===== config.mk =====
export PLATFORM = ihp-sg13g2
export DESIGN_NAME = branch_hazard_ctrl_flat
export DESIGN_NICKNAME = d
export VERILOG_FILES = /design/src/rtl/branch_hazard_ctrl_if.sv /design/src/rtl/branch_hazard_ctrl.sv /design/src/flat_wrapper.sv
export SDC_FILE = /design/constraint.sdc
export NUM_CORES = 1
export LEC_CHECK = 0
export ABC_AREA = 1
export CAP_MARGIN = 20
export CELL_PAD_IN_SITES_DETAIL_PLACEMENT = 1
export CELL_PAD_IN_SITES_GLOBAL_PLACEMENT = 1
export CORE_AREA = 18 18 169 172
export DETAILED_ROUTE_END_ITERATION = 6
export DIE_AREA = 0 0 187 190
export DONT_BUFFER_PORTS = 1
export GPL_TIMING_DRIVEN = 0
export MAX_ROUTING_LAYER = Metal4
export PLACE_DENSITY_LB_ADDON = 0.1
export SETUP_SLACK_MARGIN = 0.05
export SLEW_MARGIN = 20
export SYNTH_ARGS = -nofsm -noshare
export SYNTH_HDL_FRONTEND = slang
export SYNTH_SLANG_ARGS = --single-unit
export TNS_END_PERCENT = 50

===== constraint.sdc =====
create_clock -name clk -period 2.6 [get_ports clk]
set_clock_uncertainty 0.2 [all_clocks]
set_input_delay 0.26 -clock clk [delete_from_list [all_inputs] [get_ports clk]]
set_output_delay 0.26 -clock clk [all_outputs]
set_load 0.01 [all_outputs]

===== src/rtl/branch_hazard_ctrl_if.sv =====
// Pipeline-side bundle for the branch hazard controller: IF prediction lookup,
// EX resolution, and the flush/redirect/stall/halt controls plus perf counters.
interface branch_hazard_ctrl_if;
   logic [31:0] if_pc;
   logic [6:0]  if_opcode;
   logic        predict_taken;
   logic        ex_valid;
   logic [6:0]  ex_opcode;
   logic [31:0] ex_pc;
   logic        ex_taken;
   logic        ex_pred;
   logic [31:0] ex_target;
   logic        flush;
   logic        redirect_valid;
   logic [31:0] redirect_pc;
   logic        fetch_stall;
   logic        halt;
   logic [31:0] branch_cnt;
   logic [31:0] mispredict_cnt;

   modport master (
      output if_pc, if_opcode, ex_valid, ex_opcode, ex_pc, ex_taken, ex_pred, ex_target,
      input  predict_taken, flush, redirect_valid, redirect_pc, fetch_stall, halt,
             branch_cnt, mispredict_cnt
   );

   modport slave (
      input  if_pc, if_opcode, ex_valid, ex_opcode, ex_pc, ex_taken, ex_pred, ex_target,
      output predict_taken, flush, redirect_valid, redirect_pc, fetch_stall, halt,
             branch_cnt, mispredict_cnt
   );
endinterface


===== src/rtl/branch_hazard_ctrl.sv =====
// Branch predictor (16 x 2-bit counters) with mispredict flush and halt drain sequencing.
// Define BRANCH_PERF_CNT_EN to build the resolved-branch / mispredict counters.
//
//   state     | meaning
//   ----------+-----------------------------------------------------------
//   ST_RUN    | normal operation, branches resolve and train the table
//   ST_FLUSH1 | first squash cycle, redirect PC loaded
//   ST_FLUSH2 | second squash cycle, EX contents ignored
//   ST_DRAIN  | halt seen, fetch frozen for two cycles
//   ST_HALTED | pipeline drained, exit only through rst
module branch_hazard_ctrl (
   input logic               clk,
   input logic               rst,
   branch_hazard_ctrl_if.slave bus
);
   localparam logic [6:0] OP_BRANCH = 7'b1100011;
   localparam logic [6:0] OP_HALT   = 7'b0000000;

   typedef enum logic [2:0] {
      ST_RUN    = 3'd0,
      ST_FLUSH1 = 3'd1,
      ST_FLUSH2 = 3'd2,
      ST_DRAIN  = 3'd3,
      ST_HALTED = 3'd4
   } state_t;

   state_t      state_q, state_d;
   logic        drain_cnt_q;
   logic [1:0]  bht_q [16];
   logic [31:0] redirect_pc_q;
   logic        resolved;
   logic        mispredict;
   logic        halt_seen;
   logic [3:0]  ex_idx;

   assign ex_idx     = bus.ex_pc[5:2];
   assign resolved   = (state_q == ST_RUN) && bus.ex_valid && (bus.ex_opcode == OP_BRANCH);
   assign mispredict = resolved && (bus.ex_taken != bus.ex_pred);
   assign halt_seen  = (state_q == ST_RUN) && bus.ex_valid && (bus.ex_opcode == OP_HALT);

   // Lookup reads the registered table, so an EX update to the same index is not bypassed.
   assign bus.predict_taken = (bus.if_opcode == OP_BRANCH) && bht_q[bus.if_pc[5:2]][1];

   logic unused_if_pc;
   assign unused_if_pc = ^{bus.if_pc[31:6], bus.if_pc[1:0]};

   always_ff @(posedge clk) begin
      if (rst) state_q <= ST_RUN;
      else     state_q <= state_d;
   end

   always_comb begin
      state_d = state_q;
      case (state_q)
         ST_RUN: begin
            if (halt_seen)       state_d = ST_DRAIN;
            else if (mispredict) state_d = ST_FLUSH1;
         end
         ST_FLUSH1: state_d = ST_FLUSH2;
         ST_FLUSH2: state_d = ST_RUN;
         ST_DRAIN:  if (drain_cnt_q) state_d = ST_HALTED;
         ST_HALTED: state_d = ST_HALTED;
         default:   state_d = ST_RUN;
      endcase
   end

   always_comb begin
      bus.flush          = 1'b0;
      bus.redirect_valid = 1'b0;
      bus.fetch_stall    = 1'b0;
      bus.halt           = 1'b0;
      case (state_q)
         ST_FLUSH1: begin
            bus.flush          = 1'b1;
            bus.redirect_valid = 1'b1;
         end
         ST_FLUSH2: bus.flush = 1'b1;
         ST_DRAIN: begin
            bus.flush       = 1'b1;
            bus.fetch_stall = 1'b1;
         end
         ST_HALTED: begin
            bus.flush       = 1'b1;
            bus.fetch_stall = 1'b1;
            bus.halt        = 1'b1;
         end
         default: ;
      endcase
   end

   assign bus.redirect_pc = redirect_pc_q;

   always_ff @(posedge clk) begin
      if (rst)                     drain_cnt_q <= 1'b0;
      else if (state_q == ST_DRAIN) drain_cnt_q <= ~drain_cnt_q;
      else                         drain_cnt_q <= 1'b0;
   end

   always_ff @(posedge clk) begin
      if (rst)             redirect_pc_q <= 32'd0;
      else if (mispredict) redirect_pc_q <= bus.ex_taken ? bus.ex_target : bus.ex_pc + 32'd4;
   end

   always_ff @(posedge clk) begin
      if (rst) begin
         for (int i = 0; i < 16; i++) bht_q[i] <= 2'b01;
      end else if (resolved) begin
         if (bus.ex_taken && (bht_q[ex_idx] != 2'b11))
            bht_q[ex_idx] <= bht_q[ex_idx] + 2'b01;
         else if (!bus.ex_taken && (bht_q[ex_idx] != 2'b00))
            bht_q[ex_idx] <= bht_q[ex_idx] - 2'b01;
      end
   end

`ifdef BRANCH_PERF_CNT_EN
   logic [31:0] branch_cnt_q;
   logic [31:0] mispredict_cnt_q;

   always_ff @(posedge clk) begin
      if (rst) begin
         branch_cnt_q     <= 32'd0;
         mispredict_cnt_q <= 32'd0;
      end else begin
         if (resolved)   branch_cnt_q     <= branch_cnt_q + 32'd1;
         if (mispredict) mispredict_cnt_q <= mispredict_cnt_q + 32'd1;
      end
   end

   assign bus.branch_cnt     = branch_cnt_q;
   assign bus.mispredict_cnt = mispredict_cnt_q;
`else
   assign bus.branch_cnt     = 32'd0;
   assign bus.mispredict_cnt = 32'd0;
`endif
endmodule


===== src/flat_wrapper.sv =====
// flat-port wrapper written by rule: the top's interface ports become plain ports
module branch_hazard_ctrl_flat 
  (clk, rst, bus_if_pc, bus_if_opcode, bus_ex_valid, bus_ex_opcode, bus_ex_pc, bus_ex_taken, bus_ex_pred, bus_ex_target, bus_predict_taken, bus_flush, bus_redirect_valid, bus_redirect_pc, bus_fetch_stall, bus_halt, bus_branch_cnt, bus_mispredict_cnt);
  branch_hazard_ctrl_if bus_i ();
  input logic clk;
  input logic rst;
  input wire logic [$bits(bus_i.if_pc)-1:0] bus_if_pc;
  input wire logic [$bits(bus_i.if_opcode)-1:0] bus_if_opcode;
  input wire logic [$bits(bus_i.ex_valid)-1:0] bus_ex_valid;
  input wire logic [$bits(bus_i.ex_opcode)-1:0] bus_ex_opcode;
  input wire logic [$bits(bus_i.ex_pc)-1:0] bus_ex_pc;
  input wire logic [$bits(bus_i.ex_taken)-1:0] bus_ex_taken;
  input wire logic [$bits(bus_i.ex_pred)-1:0] bus_ex_pred;
  input wire logic [$bits(bus_i.ex_target)-1:0] bus_ex_target;
  output wire logic [$bits(bus_i.predict_taken)-1:0] bus_predict_taken;
  output wire logic [$bits(bus_i.flush)-1:0] bus_flush;
  output wire logic [$bits(bus_i.redirect_valid)-1:0] bus_redirect_valid;
  output wire logic [$bits(bus_i.redirect_pc)-1:0] bus_redirect_pc;
  output wire logic [$bits(bus_i.fetch_stall)-1:0] bus_fetch_stall;
  output wire logic [$bits(bus_i.halt)-1:0] bus_halt;
  output wire logic [$bits(bus_i.branch_cnt)-1:0] bus_branch_cnt;
  output wire logic [$bits(bus_i.mispredict_cnt)-1:0] bus_mispredict_cnt;
  assign bus_i.if_pc = bus_if_pc;
  assign bus_i.if_opcode = bus_if_opcode;
  assign bus_i.ex_valid = bus_ex_valid;
  assign bus_i.ex_opcode = bus_ex_opcode;
  assign bus_i.ex_pc = bus_ex_pc;
  assign bus_i.ex_taken = bus_ex_taken;
  assign bus_i.ex_pred = bus_ex_pred;
  assign bus_i.ex_target = bus_ex_target;
  assign bus_predict_taken = bus_i.predict_taken;
  assign bus_flush = bus_i.flush;
  assign bus_redirect_valid = bus_i.redirect_valid;
  assign bus_redirect_pc = bus_i.redirect_pc;
  assign bus_fetch_stall = bus_i.fetch_stall;
  assign bus_halt = bus_i.halt;
  assign bus_branch_cnt = bus_i.branch_cnt;
  assign bus_mispredict_cnt = bus_i.mispredict_cnt;
  branch_hazard_ctrl u_core (.clk(clk), .rst(rst), .bus(bus_i));
endmodule

==> impl_results.md, run 1 <==
* CP cell instances: nand2_2, nor2_2, nand4_1, buf_2, nor3_2, nand4_1, buf_2, nor3_2, nand4_1, buf_2, nor3_2, buf_1, a21oi_1, nand3b_1, a21oi_1, dlygate4sd3_1
* Post-synthesis sequential area ratio at 0.423
* Metal4 wire len at 394 µm
* Max-fanout violation count at 1
* Clock transition at the registers of the reported paths at 0.03 ns
* Failing checks: fanout limit
* Tmin final at 2.44 ns
* Layout Utilization at 0.466
* Tightest Hold Check Type: input port to flop
* Max-capacitance violation count at 0
* Crit-path max cell delay at 0.37 ns
* Vias at 4552
* Final antenna-violating net count at 0
* Critical-path top delay cell: dlygate4sd3_1
* RePlAce Congestion at 0.715
* Leakage power at 0.722 µW
* CTS tree: built
* # Taps at 0
* Clock latency on the worst-skew pair at 0.29 ns
* Count of final setup violators at 0
* Drt first pass iters at 4
* Initial antenna violation count at 0
* Ys flop type: dfrbpq_1
* Synth Register Bits at 68
* Hold endpoint: u_core.bus.redirect_pc[21]
* Synth area leader: dfrbpq_1
* Synth top cells by count: 88 x buf_1, 79 x inv_1, 68 x dfrbpq_1
* DR iter-0 viols at 182
* Vias per cell at 5.33
* H-tree depth at 4
* Share of layout cells above drive strength 1 at 0.0351
* Die W at 187 µm
* Vias in the first global route at 4752
* Post-synth cell types at 31
* Worst-margin pin slew at 0.281 ns
* Required @ worst endpoint at 2.58 ns
* P&R area growth vs syn at 35.0%
* Overall global routing resource usage at 0.123
* Syn Inst Count at 613
* Worst Hold Launch: bus_ex_pc[21]
* RR Startpoint: u_core.state_q[0]
* I/O Buffers at 0
* First-pass GRT wire length at 35.3 mm
* Maximum clock rate at 410 MHz
* Startpoint types: input port
* Antenna cells at 0
* DP Wirelength at 19.0 mm
* Max Slew Vio Count at 0
* VDD IR max at 12700 µV
* Arr. time, crit path at 2.42 ns
* Metal3 wire length at 10.9 mm
* Initial Utilization at 0.345
* Setup slack after layout at 0.159 ns
* Nets at 959
* Crit path max-delay family: simple AND/OR/NAND/NOR gates
* Worst R2R Setup Slack at 0.36 ns
* Die Y at 190 µm
* Clock sinks at 68
* Most instantiated library cell after synthesis: buf_1
* Avg WL per Cell at 27.9 µm
* Full die area at 35500 µm²
* DRC Markers at 0
* Status: complete, but fails checks
* Longest Clk Path Bufs at 2
* Worst Setup End Kind: flop
* Slew headroom at 0.888
* Num ports at 216
* Mapped Area at 7870 µm²
* Crit path buf inv count at 5
* Total congestion overflow at 0
* Reg-to-reg endpoint: u_core.bus.redirect_pc[8]
* Power Density at 275 nW/µm²
* Filler cell count at 1716
* Share of the synthesized area in the top cell type at 0.423
* Top cells by area, synth: dfrbpq_1 42%, buf_1 8.1%, a21oi_1 7.7%, o21ai_1 6.5%, nand2_1 5.5%
* Worst r2r path cells at 13
* Final hold violation count at 0
* Synth Area per Inst at 12.8 µm²
* RSZ-0062 raised after global routing: no
* CP max FO at 7
* Cts bufs inserted at 17
* Root buf cell: buf_8
* Largest net degree at the start of global routing at 17
* Core area at 22800 µm²
* Metal2 wire length at 12.5 mm
* Routed WL at 23.8 mm
* Yosys warns at 1
* Crit share post-route at 0.939
* Crit path kind: input port to flop
* Place WS at -0.467 ns
* # rows at 40
* Hold path depth at 3
==> routing by layer <==
layer / vias to the layer above / global-route usage / share of wire
Metal1: 2358 / - / -
Metal2: 2103 / 0.222 / 0.52
Metal3: 91 / 0.141 / 0.46
Metal4: 0 / 0 / 0.017
Metal5: - / - / 0
==> what timing repair did <==
| item | 4_1_cts | 5_1_grt |
|---|---|---|
| hold buffers | 43 | 0 |
| gates resized for setup | 0 | 1 |
| endpoints found under the setup margin | 7 | 9 |
| setup buffers | 4 | 10 |
| gates cloned | 0 | 0 |
| pin swaps | 2 | 4 |
| hold endpoints to repair | 29 | 0 |
==> layout by cell type (no fill, tap or decap), types with 21 or more instances in the layout <==
cell	synthesis	layout
dlygate4sd3_1	0	43
nor2_1	53	52
nand2_1	60	60
dfrbpq_1	68	68
tielo	1	64
a22oi_1	33	33
tiehi	1	68
o21ai_1	56	56
nand3_1	26	26
buf_1	88	124
inv_1	79	91
a21oi_1	67	67
nand2b_1	21	21
==> power breakdown <==
group          internal (µW)  switching [µW]
sequential              1380            1.02
clock                    933             387
combinational           83.1             136
total                   2400             525
==> per-stage QoR <==
stage	cells	instance area (µm²)	total power, µW	hold slack, ns	TNS [ns]
floorplan	743	8810	1520	0.0685	0
global placement	743	8810	1560	0.0793	-1.95
detailed placement	768	8990	1570	0.0868	-3.12
CTS	844	10500	2930	0.00212	0
global route	854	10600	3020	0.00914	0
finish	854	10600	2920	0.0201	0
==> final cells by class <==
class	instances	area [µm²]	share of cell area
Sequential cell	68	3330	0.314
Buffer	90	657	0.0618
Timing Repair Buffer	82	991	0.0933
Inverter	79	430	0.0405
Clock inverter	12	65.3	0.00615
Clock buffer	17	749	0.0706
Tie cell	132	958	0.0902
Multi-Input combinational cell	374	3440	0.324
==> how the worst max path moves through the flow <==
stage,startpoint,depth (start not counted),end,slack (ns)
after floorplan,bus_ex_pc[4],13,u_core.bus.redirect_pc[27],0.23
after global placement,bus_ex_pc[4],13,u_core.bus.redirect_pc[28],-0.33
after detailed placement,bus_ex_pc[4],13,u_core.bus.redirect_pc[28],-0.47
after CTS,bus_ex_pc[4],15,u_core.bus.redirect_pc[28],0.09
after global routing,bus_ex_pc[4],16,u_core.bus.redirect_pc[22],0.002
final,bus_ex_pc[4],16,u_core.bus.redirect_pc[22],0.16
==> registers in the layout, indices dropped and copies added, names as in the netlist <==
| name | flops |
|---|---|
| u_core.bht_q | 32 |
| u_core.bus.redirect_pc | 32 |
| u_core.state_q | 3 |
| u_core.drain_cnt_q | 1 |
==> cells by family after synthesis <==
family / Yosys count / share of synthesized area
compound gates: 164 / 0.200
mux: 2 / 0.00461
xor+xnor: 10 / 0.0184
simple gates: 198 / 0.213
other cells: 2 / 0.00184
flops: 68 / 0.423
buf+inv: 169 / 0.138
==> worst register-to-register path, stage delays in order, from the launching register on <==
cell and delay (ns):
dfrbpq_1 0.19, nor2_1 0.15, nand3_1 0.10, inv_1 0.06, nand2_1 0.13, nor2b_1 0.08
buf_1 0.11, inv_1 0.06, buf_1 0.15, buf_1 0.12, buf_1 0.18, a21oi_1 0.13
a21oi_1 0.08, dlygate4sd3_1 0.38
(Power assumes the default switching activity.)
==> run 2, diff against run 1 <==
--- a/config.mk
+++ b/config.mk
@@ -6,14 +6,13 @@
 export NUM_CORES = 1
 export LEC_CHECK = 0
-export ABC_AREA = 1
+export ABC_AREA = 0
 export CAP_MARGIN = 20
 export CELL_PAD_IN_SITES_DETAIL_PLACEMENT = 1
 export CELL_PAD_IN_SITES_GLOBAL_PLACEMENT = 1
-export CORE_AREA = 18 18 169 172
+export CORE_AREA = 18 18 180 183
 export DETAILED_ROUTE_END_ITERATION = 6
-export DIE_AREA = 0 0 187 190
+export DIE_AREA = 0 0 198 201
 export DONT_BUFFER_PORTS = 1
 export GPL_TIMING_DRIVEN = 0
-export MAX_ROUTING_LAYER = Metal4
 export PLACE_DENSITY_LB_ADDON = 0.1
 export SETUP_SLACK_MARGIN = 0.05
==> constraint.sdc (replaced) <==
create_clock -name clk -period 2.6 [get_ports clk]
set_clock_uncertainty 0.2 [all_clocks]
set_input_delay 0.39 -clock clk [delete_from_list [all_inputs] [get_ports clk]]
set_output_delay 0.39 -clock clk [all_outputs]
set_load 0.01 [all_outputs]
==> impl_results.md, run 2 <==
* Status: complete, but fails checks
* Failing checks: fanout limit
* Max Slew Vio Count at 0
* Area after DPL at 10100 µm²
* CTS tree: built
* Clock Power Share at 0.450
* Layout Utilization at 0.416
* RR Startpoint: u_core.state_q[2]
* Avg WL per Cell at 31.4 µm
* Setup Buffers After CTS at 0
* Sw Pwr at 526 µW
* Final setup TNS at 0 ns
* I/O Buffers at 0
* Full die area at 39800 µm²
* Share of layout cells above drive strength 1 at 0.0615
* VDD IR max at 14500 µV
* Clock sinks at 68
* Metal3 wire length at 11.6 mm
* Cts bufs inserted at 17
* Initial antenna violation count at 0
* Switching share of power at 0.179
* Root buf cell: buf_8
* Yosys warns at 1
* Commonest non-fill, non-tap cell in the layout: buf_1
* Combinational share of power at 0.078
* Final antenna-violating net count at 0
* Worst R2R Setup Slack at 0.52 ns
* Die W at 198 µm
* Post-synthesis sequential area ratio at 0.372
* Post-CTS Hold Buffers at 0
* Clock transition at the registers of the reported paths at 0.03 ns
* Worst r2r path cells at 11
* Synth Area per Inst at 15.2 µm²
* Mapped Area at 8960 µm²
* Initial Utilization at 0.341
* Drt first pass iters at 4
* Routed WL at 24.5 mm
* Crit path kind: input port to flop
* Leakage power at 0.939 µW
* Startpoint types: input port
* Most instantiated library cell after synthesis: buf_1
* Die Y at 201 µm
* DRC Markers at 0
* Vias per cell at 5.38
* Hold path depth at 2
* Post-synth cell types at 37
* Crit path from: bus_ex_pc[2]
* Tightest Hold Check Type: input port to flop
* Metal4 wire len at 309 µm
* Clock latency on the worst-skew pair at 0.30 ns
* Synth area leader: dfrbpq_1
* Antenna cells at 0
* Ys flop type: dfrbpq_1
* Max-fanout violation count at 1
* Post-CTS Resized at 0
* P_int at 2420 µW
* Overall global routing resource usage at 0.0832
* Metal2 wire length at 12.5 mm
* Worst-margin pin slew at 0.417 ns
* H-tree depth at 4
* CP Capture Point: u_core.bus.redirect_pc[30]
* RePlAce Congestion at 0.638
* Maximum clock rate at 442 MHz
* Synth Register Bits at 68
* Share of the synthesized area in the top cell type at 0.372
* Largest net degree at the start of global routing at 17
* Power Density at 269 nW/µm²
* Arr. time, crit path at 2.24 ns
* Vias in the first global route at 4674
* Crit share post-route at 0.870
* DP Wirelength at 21.1 mm
* Sequential share of power at 0.472
* CP max FO at 8
* Nets at 885
* Syn Inst Count at 590
* Top cells by area, synth: dfrbpq_1 37%, mux2_1 7.7%, buf_1 7.0%, nand2_1 5.8%, mux4_1 5.5%
* Count of final setup violators at 0
* DR iter-0 viols at 140
* Total congestion overflow at 0
* Vias at 4199
* Most frequent cells in the layout: 117 x buf_1, 72 x nand2_1, 68 x dfrbpq_1, 68 x tiehi, 64 x tielo
* # Taps at 0
* Final hold violation count at 0
* Total chip power at 2950 µW
* Worst Setup End Kind: flop
* # rows at 43
* P&R area growth vs syn at 22.1%
* Design area at 10900 µm²
* First-pass GRT wire length at 35.9 mm
* Longest Clk Path Bufs at 2
* Num ports at 216
* Filler cell count at 1890
* Reg-to-reg endpoint: u_core.bht_q[12][1]
* Max-capacitance violation count at 0
* Synth top cells by count: 86 x buf_1, 72 x nand2_1, 68 x dfrbpq_1
* Core area at 26300 µm²
* Required @ worst endpoint at 2.57 ns
* Slew headroom at 0.834
* RSZ-0062 raised after global routing: no
* Tmin final at 2.26 ns
-- run 2: through the flow --
| stage | std cells | setup WS (ns) | hold slack, ns |
|---|---|---|---|
| final | 780 | 0.337 | 0.0488 |
| after global routing | 780 | 0.172 | 0.0246 |
| after CTS | 780 | 0.311 | 0.0317 |
| after detailed placement | 751 | -0.00689 | 0.0916 |
| after global placement | 720 | 0.399 | 0.0941 |
| after floorplan | 720 | 0.704 | 0.0670 |
-- run 2: worst min-delay path by stage --
stage	from	slack, ns	to
CTS	bus_ex_pc[29]	0.03	u_core.bus.redirect_pc[29]
finish	bus_ex_pc[29]	0.05	u_core.bus.redirect_pc[29]
floorplan	u_core.drain_cnt_q	0.07	u_core.drain_cnt_q
global route	bus_ex_pc[29]	0.02	u_core.bus.redirect_pc[29]
detailed placement	u_core.drain_cnt_q	0.09	u_core.drain_cnt_q
global placement	u_core.drain_cnt_q	0.09	u_core.drain_cnt_q
-- run 2: routing by layer --
metal / up-vias / GRT usage / part of all wire
Metal1: 2263 / - / -
Metal4: 2 / 0.00170 / 0.013
Metal5: - / 0 / 0.00012
Metal3: 47 / 0.143 / 0.47
Metal2: 1887 / 0.193 / 0.51
-- run 2: power groups by stage --
stage | combinational [µW] | sequential, µW | clock, µW
floorplan | 174 | 1400 | 0
global placement | 205 | 1400 | 0
detailed placement | 218 | 1400 | 0
CTS | 218 | 1390 | 1350
global route | 255 | 1390 | 1400
finish | 230 | 1390 | 1330
-- run 2: logic make-up after synthesis --
logic type,count (synthesis),synth area share
xor+xnor,28,0.0453
other cells,2,0.00162
mux,52,0.134
simple gates,230,0.235
flops,68,0.372
buf+inv,127,0.124
compound gates,83,0.0876
-- run 2: final cells by class --
cell class,instances,area (µm²),share of cell area
multi-input combinational,393,4510,0.412
sequential,68,3330,0.304
buffer,106,1000,0.0913
tie,132,958,0.0875
clock buffer,17,749,0.0684
timing repair buffer,31,225,0.0206
inverter,21,114,0.0104
clock inverter,12,65.3,0.00597
-- run 2: critical path, cell delays in order --
cell and delay, ns:
buf_8 0.06, buf_8 0.07, buf_1 0.31, nand4_1 0.24, buf_4 0.15, nor4_2 0.37, nand4_1 0.28, nor3_1 0.16
xnor2_1 0.13, o21ai_1 0.07
